===== config.mk =====
export PLATFORM = asap7
export DESIGN_NAME = logic_unit_seq_flat
export DESIGN_NICKNAME = d
export VERILOG_FILES = /design/src/rtl/logic_unit_seq_if.sv /design/src/rtl/logic_unit_seq.sv /design/src/flat_wrapper.sv
export SDC_FILE = /design/constraint.sdc
export NUM_CORES = 1
export LEC_CHECK = 0
export BUFFER_PORTS_ARGS = -buffer_cell BUFx2_ASAP7_75t_R
export CAP_MARGIN = 40
export CELL_PAD_IN_SITES_DETAIL_PLACEMENT = 1
export CELL_PAD_IN_SITES_GLOBAL_PLACEMENT = 1
export CORE_MARGIN = 1
export CORE_UTILIZATION = 47
export CORNER = TC
export DETAILED_ROUTE_END_ITERATION = 8
export PLACE_DENSITY = 0.82
export SETUP_SLACK_MARGIN = 40.0
export SLEW_MARGIN = 20
export SYNTH_ARGS = -nofsm -noshare
export SYNTH_HDL_FRONTEND = slang
export SYNTH_SLANG_ARGS = --single-unit

===== constraint.sdc =====
# times in ps, capacitances in fF
create_clock -name clk -period 470 [get_ports clk]
set_input_delay 94 -clock clk [delete_from_list [all_inputs] [get_ports clk]]
set_output_delay 94 -clock clk [all_outputs]
set_load 10 [all_outputs]

===== src/rtl/logic_unit_seq_if.sv =====
// logic_unit_seq_if: start/done handshake bundle for the sliced logic unit
//   start  request, accepted only when busy==0
//   op     3-bit function select, sampled with start
//   A, B   WIDTH-bit operands, sampled with start
//   busy   computation in progress
//   done   one-cycle pulse when F and zero become valid
//   F      registered result of the last completed operation
//   zero   1 when F == 0
interface logic_unit_seq_if #(parameter int WIDTH = 32);
    logic             start;
    logic [2:0]       op;
    logic [WIDTH-1:0] A;
    logic [WIDTH-1:0] B;
    logic             busy;
    logic             done;
    logic [WIDTH-1:0] F;
    logic             zero;
    modport master (output start, op, A, B, input busy, done, F, zero);
    modport slave  (input start, op, A, B, output busy, done, F, zero);
endinterface


===== src/rtl/logic_unit_seq.sv =====
// logic_unit_seq: multi-cycle bitwise logic unit, SLICE result bits per cycle
//   clk    rising-edge clock
//   reset  synchronous active-high reset
//   bus    logic_unit_seq_if slave: start/op/A/B in, busy/done/F/zero out
module logic_unit_seq #(
    parameter int WIDTH = 32,
    parameter int SLICE = 8
) (
    input logic clk,
    input logic reset,
    logic_unit_seq_if.slave bus
);
    localparam int N  = WIDTH / SLICE;
    localparam int CW = (N > 1) ? $clog2(N) : 1;

    typedef enum logic [1:0] {IDLE, RUN, DONE} state_t;

    state_t           state, state_nxt;
    logic [CW-1:0]    cnt;
    logic [WIDTH-1:0] a_r, b_r, work, work_nxt, f_r;
    logic [2:0]       op_r;
    logic [SLICE-1:0] sa, sb, res;
    logic             zero_r, last, accept;

    assign last   = cnt == CW'(N - 1);
    // DONE accepts a new start just like IDLE, giving back-to-back runs
    assign accept = bus.start && state != RUN;
    assign sa     = a_r[cnt*SLICE +: SLICE];
    assign sb     = b_r[cnt*SLICE +: SLICE];

    always_comb begin
        res = op_r == 3'b000 ? sa & sb :
              op_r == 3'b001 ? sa | sb :
              op_r == 3'b010 ? sa ^ sb :
              op_r == 3'b011 ? ~(sa | sb) :
              op_r == 3'b100 ? ~(sa & sb) :
              op_r == 3'b101 ? ~(sa ^ sb) :
              op_r == 3'b110 ? sa & ~sb : ~sa;
        work_nxt = work;
        work_nxt[cnt*SLICE +: SLICE] = res;
    end

    always_comb begin
        state_nxt = IDLE;
        state_nxt = state == RUN ? (last ? DONE : RUN) : (bus.start ? RUN : IDLE);
    end

    always_ff @(posedge clk) begin
        if (reset) begin
            state  <= IDLE;
            cnt    <= '0;
            a_r    <= '0;
            b_r    <= '0;
            op_r   <= '0;
            work   <= '0;
            f_r    <= '0;
            zero_r <= 1'b0;
        end else begin
            state <= state_nxt;
            if (accept) begin
                a_r  <= bus.A;
                b_r  <= bus.B;
                op_r <= bus.op;
                cnt  <= '0;
            end else if (state == RUN) begin
                work <= work_nxt;
                if (last) begin
                    f_r    <= work_nxt;
                    zero_r <= work_nxt == '0;
                end else begin
                    cnt <= cnt + CW'(1);
                end
            end
        end
    end

    assign bus.busy = state == RUN;
    assign bus.done = state == DONE;
    assign bus.F    = f_r;
    assign bus.zero = zero_r;
endmodule


===== src/flat_wrapper.sv =====
// flat-port wrapper written by rule: the top's interface ports become plain ports
module logic_unit_seq_flat 
#(
    parameter int WIDTH = 32,
    parameter int SLICE = 8
)
  (clk, reset, bus_start, bus_op, bus_A, bus_B, bus_busy, bus_done, bus_F, bus_zero);
  logic_unit_seq_if #(.WIDTH(WIDTH)) bus_i ();
  input logic clk;
  input logic reset;
  input wire logic [$bits(bus_i.start)-1:0] bus_start;
  input wire logic [$bits(bus_i.op)-1:0] bus_op;
  input wire logic [$bits(bus_i.A)-1:0] bus_A;
  input wire logic [$bits(bus_i.B)-1:0] bus_B;
  output wire logic [$bits(bus_i.busy)-1:0] bus_busy;
  output wire logic [$bits(bus_i.done)-1:0] bus_done;
  output wire logic [$bits(bus_i.F)-1:0] bus_F;
  output wire logic [$bits(bus_i.zero)-1:0] bus_zero;
  assign bus_i.start = bus_start;
  assign bus_i.op = bus_op;
  assign bus_i.A = bus_A;
  assign bus_i.B = bus_B;
  assign bus_busy = bus_i.busy;
  assign bus_done = bus_i.done;
  assign bus_F = bus_i.F;
  assign bus_zero = bus_i.zero;
  logic_unit_seq #(.WIDTH(WIDTH), .SLICE(SLICE)) u_core (.clk(clk), .reset(reset), .bus(bus_i));
endmodule

# == Word level (Yosys, flattened, before mapping) ==
# Cells that the tools add are included.
# W data, S select, Z words.
# totals
reg_bits,136
latchBits,0
mem_bits_rw,0
romBits,0
n_memories,0
# op_classes
add_sub_neg,2
multipliers,0
n_div,0
order_cmp,0
n_eq_ne,10
shift,4
mux,11
bitwise_logic,11
reduce_logical,7
# ops
op,n
$shiftx A32 B6 Y8,2
$mux W8,7
$not A8 Y8,5
$neg A5 Y34,1
$shift A8 B34 Y32 const A,1
$shiftx A8 B34 Y32,1
$bwmux W32,1
$logic_not A32 Y1,1
$and A8 B8 Y8,2
$eq A3 B3 Y1 const B,3
$or A8 B8 Y8,1
$xor A8 B8 Y8,1
$eq A3 B2 Y1 const B,2
$eq A2 B2 Y1 const B,2
$mux W2,2
$reduce_and A2 Y1,2
$eq A3 B1 Y1 const B,1
$logic_not A3 Y1,1
$reduce_and A3 Y1,1
$add A2 B1 Y2 const B,1
$eq A2 B1 Y1 const B,1
$ne A2 B1 Y1 const B,1
$not A1 Y1,2
$reduce_or A2 Y1,1
2 further kinds,2

# == Depth between registers and ports, before layout ==
# Gate-level depths: netlist of the first run.
# logic_depth
depth_word,13
ltp_mapped,13
mapped_depth_nobuf,10

# == Worst setup path before layout of the first run ==
# No wires, ideal clock.
# synth_path
path_type,flip-flop to flip-flop
startpoint,reg u_core.cnt[1]
endpoint,reg u_core.zero_r (netlist: u_core.bus.zero)
setup_ps,17.6
arrival_ps,403.7
t_required_ps,452.4
path_slack_ps,48.6
path_stages_with_launch,12
period_less_slack_ps,421.4
path_cell_list,DFFHQNx1 -> INVx1 -> BUFx3 -> OA211x2 -> OR2x2 -> AND2x2 -> OR4x1 -> NOR3x2 -> AO31x2 -> AND5x1 -> AND5x1 -> OA21x2
# synth_between
elab_chain_cells,13
word_cells_on_any_way,25
classes_between,add/sub: 1; eq/ne: 1; shift: 4; mux: 8; bitwise: 9; reduce/logical: 2
# synth_lines
item,line_no,rtl
start: declaration,logic_unit_seq.sv:19,logic [CW-1:0] cnt;
start signal: assignment,logic_unit_seq.sv:71,cnt <= cnt + CW'(1);
$shiftx A32 B6 Y8,logic_unit_seq.sv:29,assign sb = b_r[cnt*SLICE +: SLICE];
$not A8 Y8,logic_unit_seq.sv:38,op_r == 3'b110 ? sa & ~sb : ~sa;
$and A8 B8 Y8,logic_unit_seq.sv:38,
$mux W8,logic_unit_seq.sv:38,
$mux W8,logic_unit_seq.sv:37,op_r == 3'b101 ? ~(sa ^ sb) :
$mux W8,logic_unit_seq.sv:36,op_r == 3'b100 ? ~(sa & sb) :
$mux W8,logic_unit_seq.sv:35,op_r == 3'b011 ? ~(sa | sb) :
$mux W8,logic_unit_seq.sv:34,op_r == 3'b010 ? sa ^ sb :
$mux W8,logic_unit_seq.sv:33,op_r == 3'b001 ? sa | sb :
$mux W8,logic_unit_seq.sv:32,res = op_r == 3'b000 ? sa & sb :
$shiftx A8 B34 Y32,logic_unit_seq.sv:40,work_nxt[cnt*SLICE +: SLICE] = res;
$bwmux W32,logic_unit_seq.sv:40,
$logic_not A32 Y1,logic_unit_seq.sv:69,zero_r <= work_nxt == '0;
end signal: assignment,logic_unit_seq.sv:57,zero_r <= 1'b0;
end signal: assignment,logic_unit_seq.sv:69,
end: declaration,logic_unit_seq.sv:23,"logic zero_r, last, accept;"
# Several ways; a longest one is shown, not always the timed one.
# A chain may end at the register's enable or synchronous reset.

# == Worst setup path after layout of the first run ==
# layout_path
startpoint,reg u_core.cnt[0]
endpoint,reg u_core.zero_r (netlist: u_core.bus.zero)
# The elaborated chain is that of the path after synthesis.

==> results of run 1 <==
-- worst paths after layout --
| kind | from | slack (ps) | end | cells past startpoint |
|---|---|---|---|---|
| hold reg to reg | u_core.bus.F[30]$_SDFFE_PP0P_ | 53 | u_core.bus.F[30]$_SDFFE_PP0P_ | 1 |
| hold / removal | bus_B[1] | 38 | u_core.b_r[1]$_SDFFE_PP0P_ | 2 |
| setup reg to reg | u_core.cnt[0]$_SDFFE_PP0P_ | 38 | u_core.bus.zero$_SDFFE_PP0P_ | 11 |
| setup / recovery | u_core.cnt[0]$_SDFFE_PP0P_ | 38 | u_core.bus.zero$_SDFFE_PP0P_ | 11 |
-- cells by family after synthesis --
kind of cell,count (synthesis)
buf+inv,139
fa+ha+maj,1
simple gates,265
compound gates,264
flops,131
-- area by class of cell --
| cell class | instances | area, um^2 |
|---|---|---|
| Clock inverter | 7 | 1.196 |
| Inverter | 71 | 3.193 |
| Sequential cell | 131 | 38.21 |
| Clock buffer | 25 | 5.715 |
| Tap cell | 110 | 3.208 |
| Timing Repair Buffer | 138 | 11.24 |
| Multi-Input combinational cell | 530 | 58.35 |
| Fill cell | 1510 | 100.2 |
-- metrics by stage --
| step | hold slack (ps) | instances | instance area, um^2 |
|---|---|---|---|
| 2_1_floorplan | 50.80 | 800 | 104.9 |
| 3_3_place_gp | 52.86 | 966 | 112.1 |
| 3_5_place_dp | 53.32 | 966 | 112.1 |
| 4_1_cts | 37.73 | 1006 | 120.2 |
| 5_1_grt | 34.91 | 1012 | 121.1 |
| 6_report | 37.94 | 1012 | 121.1 |
-- metal layers --
layer | up-vias | share of wire, % | wire length (um) | global-route usage [%]
M1 | 3022 | - | - | -
M2 | 4311 | 40 | 985 | 24.56
M3 | 429 | 48 | 1198 | 20.97
M4 | 81 | 8.9 | 221 | 3.602
M5 | 0 | 2.9 | 72 | 2.564
M6 | 0 | 0 | 0 | 0
M7 | - | 0 | 0 | 0
-- flip-flops by register name, indices dropped and copies added (netlist names) --
signal / flops
u_core.op_r: 3
u_core.bus.zero: 1
u_core.cnt: 2
u_core.work: 27
u_core.a_r: 32
u_core.state: 2
u_core.b_r: 32
u_core.bus.F: 32
-- critical path: cells and delay by family (launching register included) --
| kind | cells | cell delay (ps) |
|---|---|---|
| compound gates | 6 | 182 |
| buf+inv | 2 | 55 |
| flops | 1 | 60 |
| simple gates | 3 | 108 |
-- cell usage after synthesis (15+ instances only) --
library cell	count
AND2x2	38
AND3x1	25
AO211x2	20
AO21x1	51
AOI21x1	15
BUFx2	58
DFFHQNx1	131
INVx1	70
NAND2x1	131
OA211x2	124
OA21x2	15
OR3x1	15
-- power by group through the flow --
stage                     logic, W  clock network, W  registers [W]
final                     0.000205          0.000419       0.000369
after global routing      0.000213          0.000432       0.000369
after global placement    0.000188                 0       0.000379
after floorplan           0.000166                 0       0.000375
after CTS                 0.000196          0.000422       0.000369
after detailed placement  0.000190                 0       0.000379
-- what timing repair did --
action | CTS | global route
pin swaps | 4 | 8
gates cloned | 3 | 0
gates resized for setup | 12 | 6
setup buffers | 5 | 6
endpoints found under the setup margin | 1 | 1
-- cells in the final DEF (no fill, tap or decap), types with 2 or more instances in the layout --
cell type / netlist / final
DFFHQNx1: 131 / 130
NAND2x1: 131 / 129
OA211x2: 124 / 124
BUFx2: 58 / 106
INVx1: 70 / 68
AO21x1: 51 / 51
AND2x2: 38 / 37
AND3x1: 25 / 25
BUFx3: 5 / 22
AO211x2: 20 / 20
BUFx10: 0 / 18
OR3x1: 15 / 15
OA21x2: 15 / 15
AOI21x1: 15 / 15
AND4x1: 12 / 12
OR4x1: 12 / 12
NOR2x1: 11 / 11
AOI211x1: 11 / 11
AO31x2: 8 / 8
BUFx6f: 2 / 8
NAND3x1: 6 / 6
AND5x1: 5 / 5
AO221x1: 5 / 5
AO32x1: 5 / 5
OR2x2: 7 / 4
BUFx24: 0 / 4
OR2x6: 0 / 3
BUFx4f: 1 / 3
INVx6: 0 / 3
INVx2: 0 / 2
INVx5: 0 / 2
AO21x2: 2 / 2
NAND2x2: 0 / 2
OAI21x1: 2 / 2
AOI22x1: 2 / 2
AO33x2: 2 / 2
==> results.sh, run 1 <==
export IMPL_synth_comb_area_leader="compound AO/OA/AOI/OAI gates"
export IMPL_total_leakage_power_nw=110.6
export IMPL_clkLatencyLatePin_ps=87
export IMPL_remaining_drc_errors=0
export IMPL_min_period_ps=431.5
export IMPL_status="finished clean"
export IMPL_fmax_mhz=2317
export IMPL_grt_usage_pct=10.59
export IMPL_path_class="flip-flop to flip-flop"
export IMPL_dr_pass1_iters=4
export IMPL_die_w_um=16.94
export IMPL_swShare_pct=27.41
export IMPL_synth_seq_cells=131
export IMPL_clk_path_buf_depth=2
export IMPL_post_route_util_pct=54.72
export IMPL_netlist_area_um2=104.9
export IMPL_slowest_stage="DFFHQNx2"
export IMPL_rsz0062_at_grt="yes"
export IMPL_grt_pass1_vias=7548
export IMPL_tns_ps=0
export IMPL_pwr_share_comb_pct=20.7
export IMPL_ir_drop_mv=3.175
export IMPL_syn_area_per_cell_um2=0.1311
export IMPL_design_die_area_um2=286.8
export IMPL_dp_worst_setup_slack_ps=21.75
export IMPL_syn_to_final_growth_pct=15.50
export IMPL_finalClockSkew_ps=8.560
export IMPL_power_switching_w=0.0002720
export IMPL_worst_slew_pin_slew_ps=164.4
export IMPL_timing_final_crit_share_pct=91.81
export IMPL_hold_path_class="primary input to flip-flop"
export IMPL_seqPwrFrac_pct=37.1
export IMPL_rows=55
export IMPL_ant_nets=0
export IMPL_postSynthCellCount=800
export IMPL_drv_slew=0
export IMPL_setup_violations=0
export IMPL_crit_top_cell="OA21x2"
export IMPL_cts_clk_slew_worst_paths_ps=16
export IMPL_yosys_area_share_simple_pct=23.29
export IMPL_slowest_delay_ps=60
export IMPL_drtIter0Drc=216
export IMPL_syn_nets=870
export IMPL_yosysWarnings=1
export IMPL_drive_gt1_share_pct=43.79
export IMPL_max_slew_margin_pct=48.62
export IMPL_ys_flop_type="DFFHQNx1"
export IMPL_required_ps=540
export IMPL_synthXorXnorAreaFrac_pct=0
export IMPL_crit_fanout=26
export IMPL_crit_path_cell_trace="BUFx6f > INVx5 > AO211x2 > AND4x1 > OA21x2 > AO31x2 > AO32x1 > AND3x1 > OA221x2 > AND5x1 > OA21x2"
export IMPL_die_height_um=16.94
export IMPL_pwr_share_clk_pct=42.2
export IMPL_ys_types=37
export IMPL_synth_compound_area_share_pct=31.81
export IMPL_finalWirelength_um=2478
export IMPL_synthAdderAreaFrac_pct=0.1251
export IMPL_cts_root_buf="BUFx4"
export IMPL_coreArea_um2=221.3
export IMPL_arrival_ps=501
export IMPL_cts_num_sinks=131
export IMPL_n_antenna_cell=0
export IMPL_cts_tree="done"
export IMPL_htreeDepth=4
export IMPL_ioPinCount=105
export IMPL_cp_end_kind="flip-flop"
export IMPL_power_density_nw_per_um2=8194
export IMPL_initial_core_util_pct=47.38
export IMPL_max_cap_viol_count=0
export IMPL_fin_nets=959
export IMPL_vias=7843
export IMPL_finalPower_w=0.0009925
export IMPL_seq_area_frac_synth_pct=36.43
export IMPL_internal_power_w=0.0007203
export IMPL_grt_max_degree=68
export IMPL_gp_congestion=0.5760
export IMPL_synth_top_area_share_pct=36.43
export IMPL_grt_pass1_wl_um=3877
export IMPL_grt_ovfl_total=0
export IMPL_hold_violations=0
export IMPL_cts_buffers=17
export IMPL_ctsHoldBuffers=0
export IMPL_start_kind="flip-flop"
export IMPL_synthArstFlopShare_pct=0
export IMPL_portBuffers=104
export IMPL_synth_top_cell_by_area="DFFHQNx1"
export IMPL_netlist_top_cells_area="DFFHQNx1 36%, OA211x2 14%, NAND2x1 11%"
export IMPL_post_dp_hpwl_um=1787
export IMPL_drt_wirelength_per_cell_um=2.449
export IMPL_timing_final_ws_setup_ps=38.47
export IMPL_viasPerCell=7.750
No activity file was read; power rests on OpenSTA's default activity.
==> run 2, diff against run 1 <==
Settings changed: CORE_UTILIZATION 47 to 30, PLACE_DENSITY 0.82 to 0.57, SETUP_SLACK_MARGIN 40.0 to 30.0.
==> run 2 against run 1 <==
Fmax down 0.41%. Via count fell by 1.5%. Highest routed layer unchanged. Count of clock-buffer cells in the layout shrank 1. Final area decreased by 0.43%. Die area grew 49%. Routed wire length increased by 7.5%.
==> results.sh, run 2 (synthesis gave the netlist of run 1 again) <==
export IMPL_cp_end_kind="flip-flop"
export IMPL_remaining_drc_errors=0
export IMPL_final_cell_mix="130 x DFFHQNx1, 129 x NAND2x1, 124 x OA211x2"
export IMPL_htreeDepth=4
export IMPL_crit_fanout=5
export IMPL_worst_slew_pin_slew_ps=165.4
export IMPL_coreArea_um2=342.0
export IMPL_post_dp_hpwl_um=1938
export IMPL_dr_wl_m3_um=1238
export IMPL_grt_pass1_vias=7159
export IMPL_hold_violations=0
export IMPL_drtIter0Drc=242
export IMPL_timing_final_crit_share_pct=92.19
export IMPL_max_cap_viol_count=0
export IMPL_rows=68
export IMPL_viasPerCell=7.437
export IMPL_start_kind="flip-flop"
export IMPL_multiInputGateArea_um2=58.03
export IMPL_cts_tree="done"
export IMPL_dr_pass1_iters=4
export IMPL_ioPinCount=105
export IMPL_tns_ps=0
export IMPL_routed_wl_m4_um=157
export IMPL_power_density_nw_per_um2=7790
export IMPL_cts_num_sinks=131
export IMPL_setup_violations=0
export IMPL_cts_buffers=17
export IMPL_hold_path_depth=2
export IMPL_initial_core_util_pct=30.66
export IMPL_holdWs_ps=39.59
export IMPL_ctsHoldBuffers=0
export IMPL_cts_clk_slew_worst_paths_ps=15
export IMPL_design_die_area_um2=428.3
export IMPL_finalClockSkew_ps=5.679
export IMPL_hold_path_class="primary input to flip-flop"
export IMPL_clkLatencyLatePin_ps=87
export IMPL_vias=7727
export IMPL_drt_wirelength_per_cell_um=2.564
export IMPL_drive_gt1_share_pct=43.74
export IMPL_clk_path_buf_depth=2
export IMPL_cts_root_buf="BUFx4"
export IMPL_grt_pass1_wl_um=3954
export IMPL_required_ps=542
export IMPL_m2_length_um=1197
export IMPL_grt_max_degree=82
export IMPL_die_w_um=20.70
export IMPL_fin_nets=960
export IMPL_grt_ovfl_total=0
export IMPL_max_slew_margin_pct=48.32
export IMPL_r2r_cells=12
export IMPL_fmax_mhz=2308
export IMPL_arrival_ps=506
export IMPL_die_height_um=20.70
export IMPL_finalWirelength_um=2664
export IMPL_ir_drop_mv=2.309
export IMPL_portBuffers=104
export IMPL_mostFrequentLayoutCell="DFFHQNx1"
export IMPL_min_period_ps=433.3
export IMPL_path_class="flip-flop to flip-flop"
export IMPL_gp_congestion=0.5706
export IMPL_total_leakage_power_nw=109.4
export IMPL_rsz0062_at_grt="no"
export IMPL_syn_to_final_growth_pct=15.00
export IMPL_grt_usage_pct=7.409
export IMPL_nFillCells=1921
export IMPL_status="finished clean"
export IMPL_regArea_um2=38.21
export IMPL_ant_nets=0
export IMPL_n_antenna_cell=0
export IMPL_drv_slew=0
==> run 2: cell types whose count changed in the layout (fill, tap and decap cells not counted), sizes merged <==
cell | previous run | this run
BUF | 163 | 162
CKINVDC | 2 | 0
INV | 76 | 80
==> run 2: layer usage <==
metal / vias up / share of wire, % / GRT usage (%)
M2: 4333 / 45 / 17.86
M7: - / 0 / 0
M1: 3024 / - / -
M3: 302 / 46 / 13.80
M4: 68 / 5.9 / 2.506
M5: 0 / 2.7 / 2.074
M6: 0 / 0 / 0
==> run 2: worst paths after layout <==
kind / end / slack [ps] / from
max: u_core.bus.zero$_SDFFE_PP0P_ / 37 / u_core.cnt[0]$_SDFFE_PP0P_
min: u_core.a_r[19]$_SDFFE_PP0P_ / 40 / bus_A[19]
min reg2reg: u_core.bus.F[30]$_SDFFE_PP0P_ / 54 / u_core.bus.F[30]$_SDFFE_PP0P_
max reg2reg: u_core.bus.zero$_SDFFE_PP0P_ / 37 / u_core.cnt[0]$_SDFFE_PP0P_
==> run 2: what timing repair did <==
item                                    in CTS  in global routing
resized for setup                            4                 12
endpoints found under the setup margin       1                  1
setup buffers                                0                  9
pin swaps                                    0                  5
cloned                                       0                  6
==> run 2: stage by stage <==
stage	utilization, %	cell area [um^2]	cells	power [W]	setup WS (ps)
after CTS	34.72	118.8	1024	0.0009385	30.63
after floorplan	-	104.9	800	0.0005409	48.61
after global routing	35.26	120.6	1039	0.0009664	28.23
after detailed placement	33.00	112.9	992	0.0005703	20.11
final	35.26	120.6	1039	0.0009394	36.70
after global placement	33.00	112.9	992	0.0005700	25.23
==> run 2: layout make-up <==
cell class,count,area share [%]
clock buffers,24,4.147
clock inverters,8,0.5683
inverters,71,2.648
multi-input cells,530,48.12
flip-flops and latches,131,31.69
well taps,136,3.289
repair buffers,138,9.467
repair inverters,1,0.07254
==> run 2: critical path, stage by stage (launching register included) <==
cell	delay, ps
DFFHQNx2	65
BUFx6f	26
BUFx2	25
AND2x2	21
AO211x2	27
NAND2x1	20
OA21x2	26
AND5x1	47
AND2x2	35
AO31x2	23
AND5x1	41
AND5x1	37
OA21x2	22
==> run 2: power by group <==
group          leakage, nW  switching [W]  internal [W]
registers             29.3      0.0000147      0.000354
logic                 71.8       0.000104     0.0000960
clock network         8.28       0.000142      0.000228
==> run 3, diff against run 2 <==
Settings changed: ABC_AREA from default to 1, CORE_ASPECT_RATIO from default to 2, PLACE_DENSITY 0.57 to 0.56.
==> run 3 against run 2 <==
Non-clock buffer count increased by 36. Setup slack got worse by 7.6 ps. Worst hold slack worse by 0.96 ps. Critical endpoint unchanged. Largest cell class unchanged.
==> results.sh, run 3 <==
export IMPL_ioPinCount=105
export IMPL_arrival_ps=508
export IMPL_portBuffers=104
export IMPL_design_die_area_um2=504.4
export IMPL_cts_buffers=17
export IMPL_min_period_ps=440.9
export IMPL_netlist_top_cells_area="DFFHQNx1 31%, AOI21x1 10%, OA21x2 10%"
export IMPL_drive_gt1_share_pct=35.57
export IMPL_crit_fanout=6
export IMPL_cts_clk_slew_worst_paths_ps=13
export IMPL_remaining_drc_errors=0
export IMPL_post_dp_hpwl_um=2231
export IMPL_required_ps=537
export IMPL_max_cap_viol_count=0
export IMPL_synth_top_cell_by_area="DFFHQNx1"
export IMPL_htreeDepth=4
export IMPL_start_kind="flip-flop"
export IMPL_ir_drop_mv=3.289
export IMPL_dr_pass1_iters=3
export IMPL_yosysWarnings=1
export IMPL_worst_slew_pin_slew_ps=175.5
export IMPL_n_antenna_cell=0
export IMPL_mostFrequentLayoutCell="INVx1"
export IMPL_ctsHoldBuffers=0
export IMPL_path_class="flip-flop to flip-flop"
export IMPL_power_density_nw_per_um2=7960
export IMPL_syn_area_per_cell_um2=0.1165
export IMPL_viasPerCell=6.332
export IMPL_max_slew_margin_pct=45.16
export IMPL_ys_types=27
export IMPL_r2r_cells=20
export IMPL_hold_path_depth=2
export IMPL_synthArstFlopShare_pct=0
export IMPL_gp_congestion=0.5567
export IMPL_grt_pass1_wl_um=4741
export IMPL_hold_start="bus_B[16]"
export IMPL_hold_violations=0
export IMPL_nFillCells=2477
export IMPL_finalWirelength_um=3033
export IMPL_timing_final_crit_share_pct=93.81
export IMPL_cts_num_sinks=131
export IMPL_clkLatencyLatePin_ps=80
export IMPL_grt_ovfl_total=0
export IMPL_total_leakage_power_nw=138.6
export IMPL_initial_core_util_pct=30.33
export IMPL_setup_violations=0
export IMPL_synth_top_area_share_pct=30.75
export IMPL_clk_path_buf_depth=2
export IMPL_dr_wl_m3_um=1482
export IMPL_r2r_end="u_core.bus.zero$_SDFFE_PP0P_"
export IMPL_cp_end_kind="flip-flop"
export IMPL_hold_path_class="primary input to flip-flop"
export IMPL_status="finished clean"
export IMPL_tns_ps=0
export IMPL_finalClockSkew_ps=7.067
export IMPL_drtIter0Drc=123
export IMPL_dpl_cell_area_um2=135.6
export IMPL_coreArea_um2=409.6
export IMPL_rows=106
export IMPL_rsz0062_at_grt="yes"
export IMPL_grt_max_degree=48
export IMPL_synthTopCellsByCount="180 x INVx1, 131 x DFFHQNx1, 127 x NOR2x1"
export IMPL_hold_end="u_core.b_r[16]$_SDFFE_PP0P_"
export IMPL_ys_flop_type="DFFHQNx1"
export IMPL_grt_usage_pct=7.528
export IMPL_cts_tree="done"
export IMPL_r2r_slack_ps=29
export IMPL_vias=8979
export IMPL_seq_area_frac_synth_pct=30.75
export IMPL_netlist_area_um2=124.2
export IMPL_r2r_start="u_core.cnt[0]$_SDFFE_PP0P_"
export IMPL_die_height_um=30.78
export IMPL_fmax_mhz=2268
export IMPL_m2_length_um=1343
export IMPL_stdcell_area_um2=148.6
export IMPL_grt_pass1_vias=8809
export IMPL_syn_nets=1136
export IMPL_final_cell_mix="175 x INVx1, 129 x DFFHQNx1, 123 x OA21x2"
export IMPL_cts_root_buf="BUFx8"
export IMPL_syn_to_final_growth_pct=19.64
export IMPL_postSynthCellCount=1066
export IMPL_ant_nets=0
export IMPL_die_w_um=16.39
export IMPL_drv_slew=0
export IMPL_synth_seq_cells=131
export IMPL_drt_wirelength_per_cell_um=2.139
export IMPL_fin_nets=1263
export IMPL_routed_wl_m4_um=157
export IMPL_synth_most_common_cell="INVx1"
## run 3: cells by family after synthesis
logic type | share of synthesized area [%]
simple gates | 21.49
xor+xnor | 0.7746
buf+inv | 12.23
flops | 30.75
compound gates | 34.75
## run 3: report_power, final
part | leakage, nW | internal (W) | switching [W]
clock network | 13.5 | 0.000380 | 0.000166
logic | 95.7 | 0.000115 | 0.000153
registers | 29.5 | 0.000355 | 0.0000140
## run 3: cell type report
| class | count | area (um^2) | share of cell area, % |
|---|---|---|---|
| Sequential cell | 131 | 38.24 | 25.73 |
| Tap cell | 212 | 6.182 | 4.160 |
| Inverter | 187 | 8.427 | 5.671 |
| Multi-Input combinational cell | 682 | 71.88 | 48.37 |
| Clock inverter | 4 | 0.3937 | 0.2649 |
| Clock buffer | 28 | 8.267 | 5.563 |
| Timing Repair Buffer | 174 | 15.22 | 10.24 |
## run 3: worst max path at each step
stage,start,end,cells after the start
detailed placement,u_core.cnt[0]$_SDFFE_PP0P_,u_core.bus.zero$_SDFFE_PP0P_,18
CTS,u_core.cnt[0]$_SDFFE_PP0P_,u_core.bus.zero$_SDFFE_PP0P_,20
finish,u_core.cnt[0]$_SDFFE_PP0P_,u_core.bus.zero$_SDFFE_PP0P_,20
global route,u_core.cnt[0]$_SDFFE_PP0P_,u_core.bus.zero$_SDFFE_PP0P_,20
floorplan,u_core.cnt[0]$_SDFFE_PP0P_,u_core.bus.zero$_SDFFE_PP0P_,20
global placement,u_core.cnt[0]$_SDFFE_PP0P_,u_core.bus.zero$_SDFFE_PP0P_,18
## run 3: through the flow
| step | setup slack [ps] | hold slack [ps] | instances | total power, W | utilization (%) |
|---|---|---|---|---|---|
| 3_3_place_gp | 12.17 | 58.96 | 1361 | 0.0006296 | 33.12 |
| 2_1_floorplan | 72.36 | 56.50 | 1066 | 0.0005893 | - |
| 5_1_grt | 10.06 | 32.62 | 1418 | 0.001218 | 36.29 |
| 3_5_place_dp | 6.763 | 58.68 | 1361 | 0.0006317 | 33.12 |
| 4_1_cts | 23.50 | 27.09 | 1410 | 0.001188 | 35.86 |
| 6_report | 29.09 | 38.63 | 1418 | 0.001183 | 36.29 |
## run 3: worst max-delay path, stage by stage, from the launching register on
cell and delay (ps):
DFFHQNx3 75, BUFx4f 30, BUFx4f 28, NOR2x1 19, INVx1 13, AOI21x1 14, NOR2x1 15, NAND2x1 20
BUFx3 24, NAND2x1 9, AND2x2 23, INVx1 11, AOI21x1 12, OAI21x1 27, AOI21x1 19, NAND2x1 21
NOR2x1 16, NAND2x1 14, NOR2x1 12, NAND2x1 13, AOI21x1 10
## run 3: what timing repair did
item,in CTS,in global routing
pin swaps,13,33
gates cloned,3,1
setup buffers,14,7
resized for setup,21,23
setup endpoints to repair,11,10
## run 3: per-layer routing
layer / vias to the layer above / GRT usage [%] / part of all wire [%]
M1: 3682 / - / -
M2: 4998 / 17.56 / 44
M3: 257 / 15.08 / 49
M4: 42 / 2.211 / 5.2
M5: 0 / 1.737 / 1.6
M6: 0 / 0 / 0
M7: - / 0 / 0
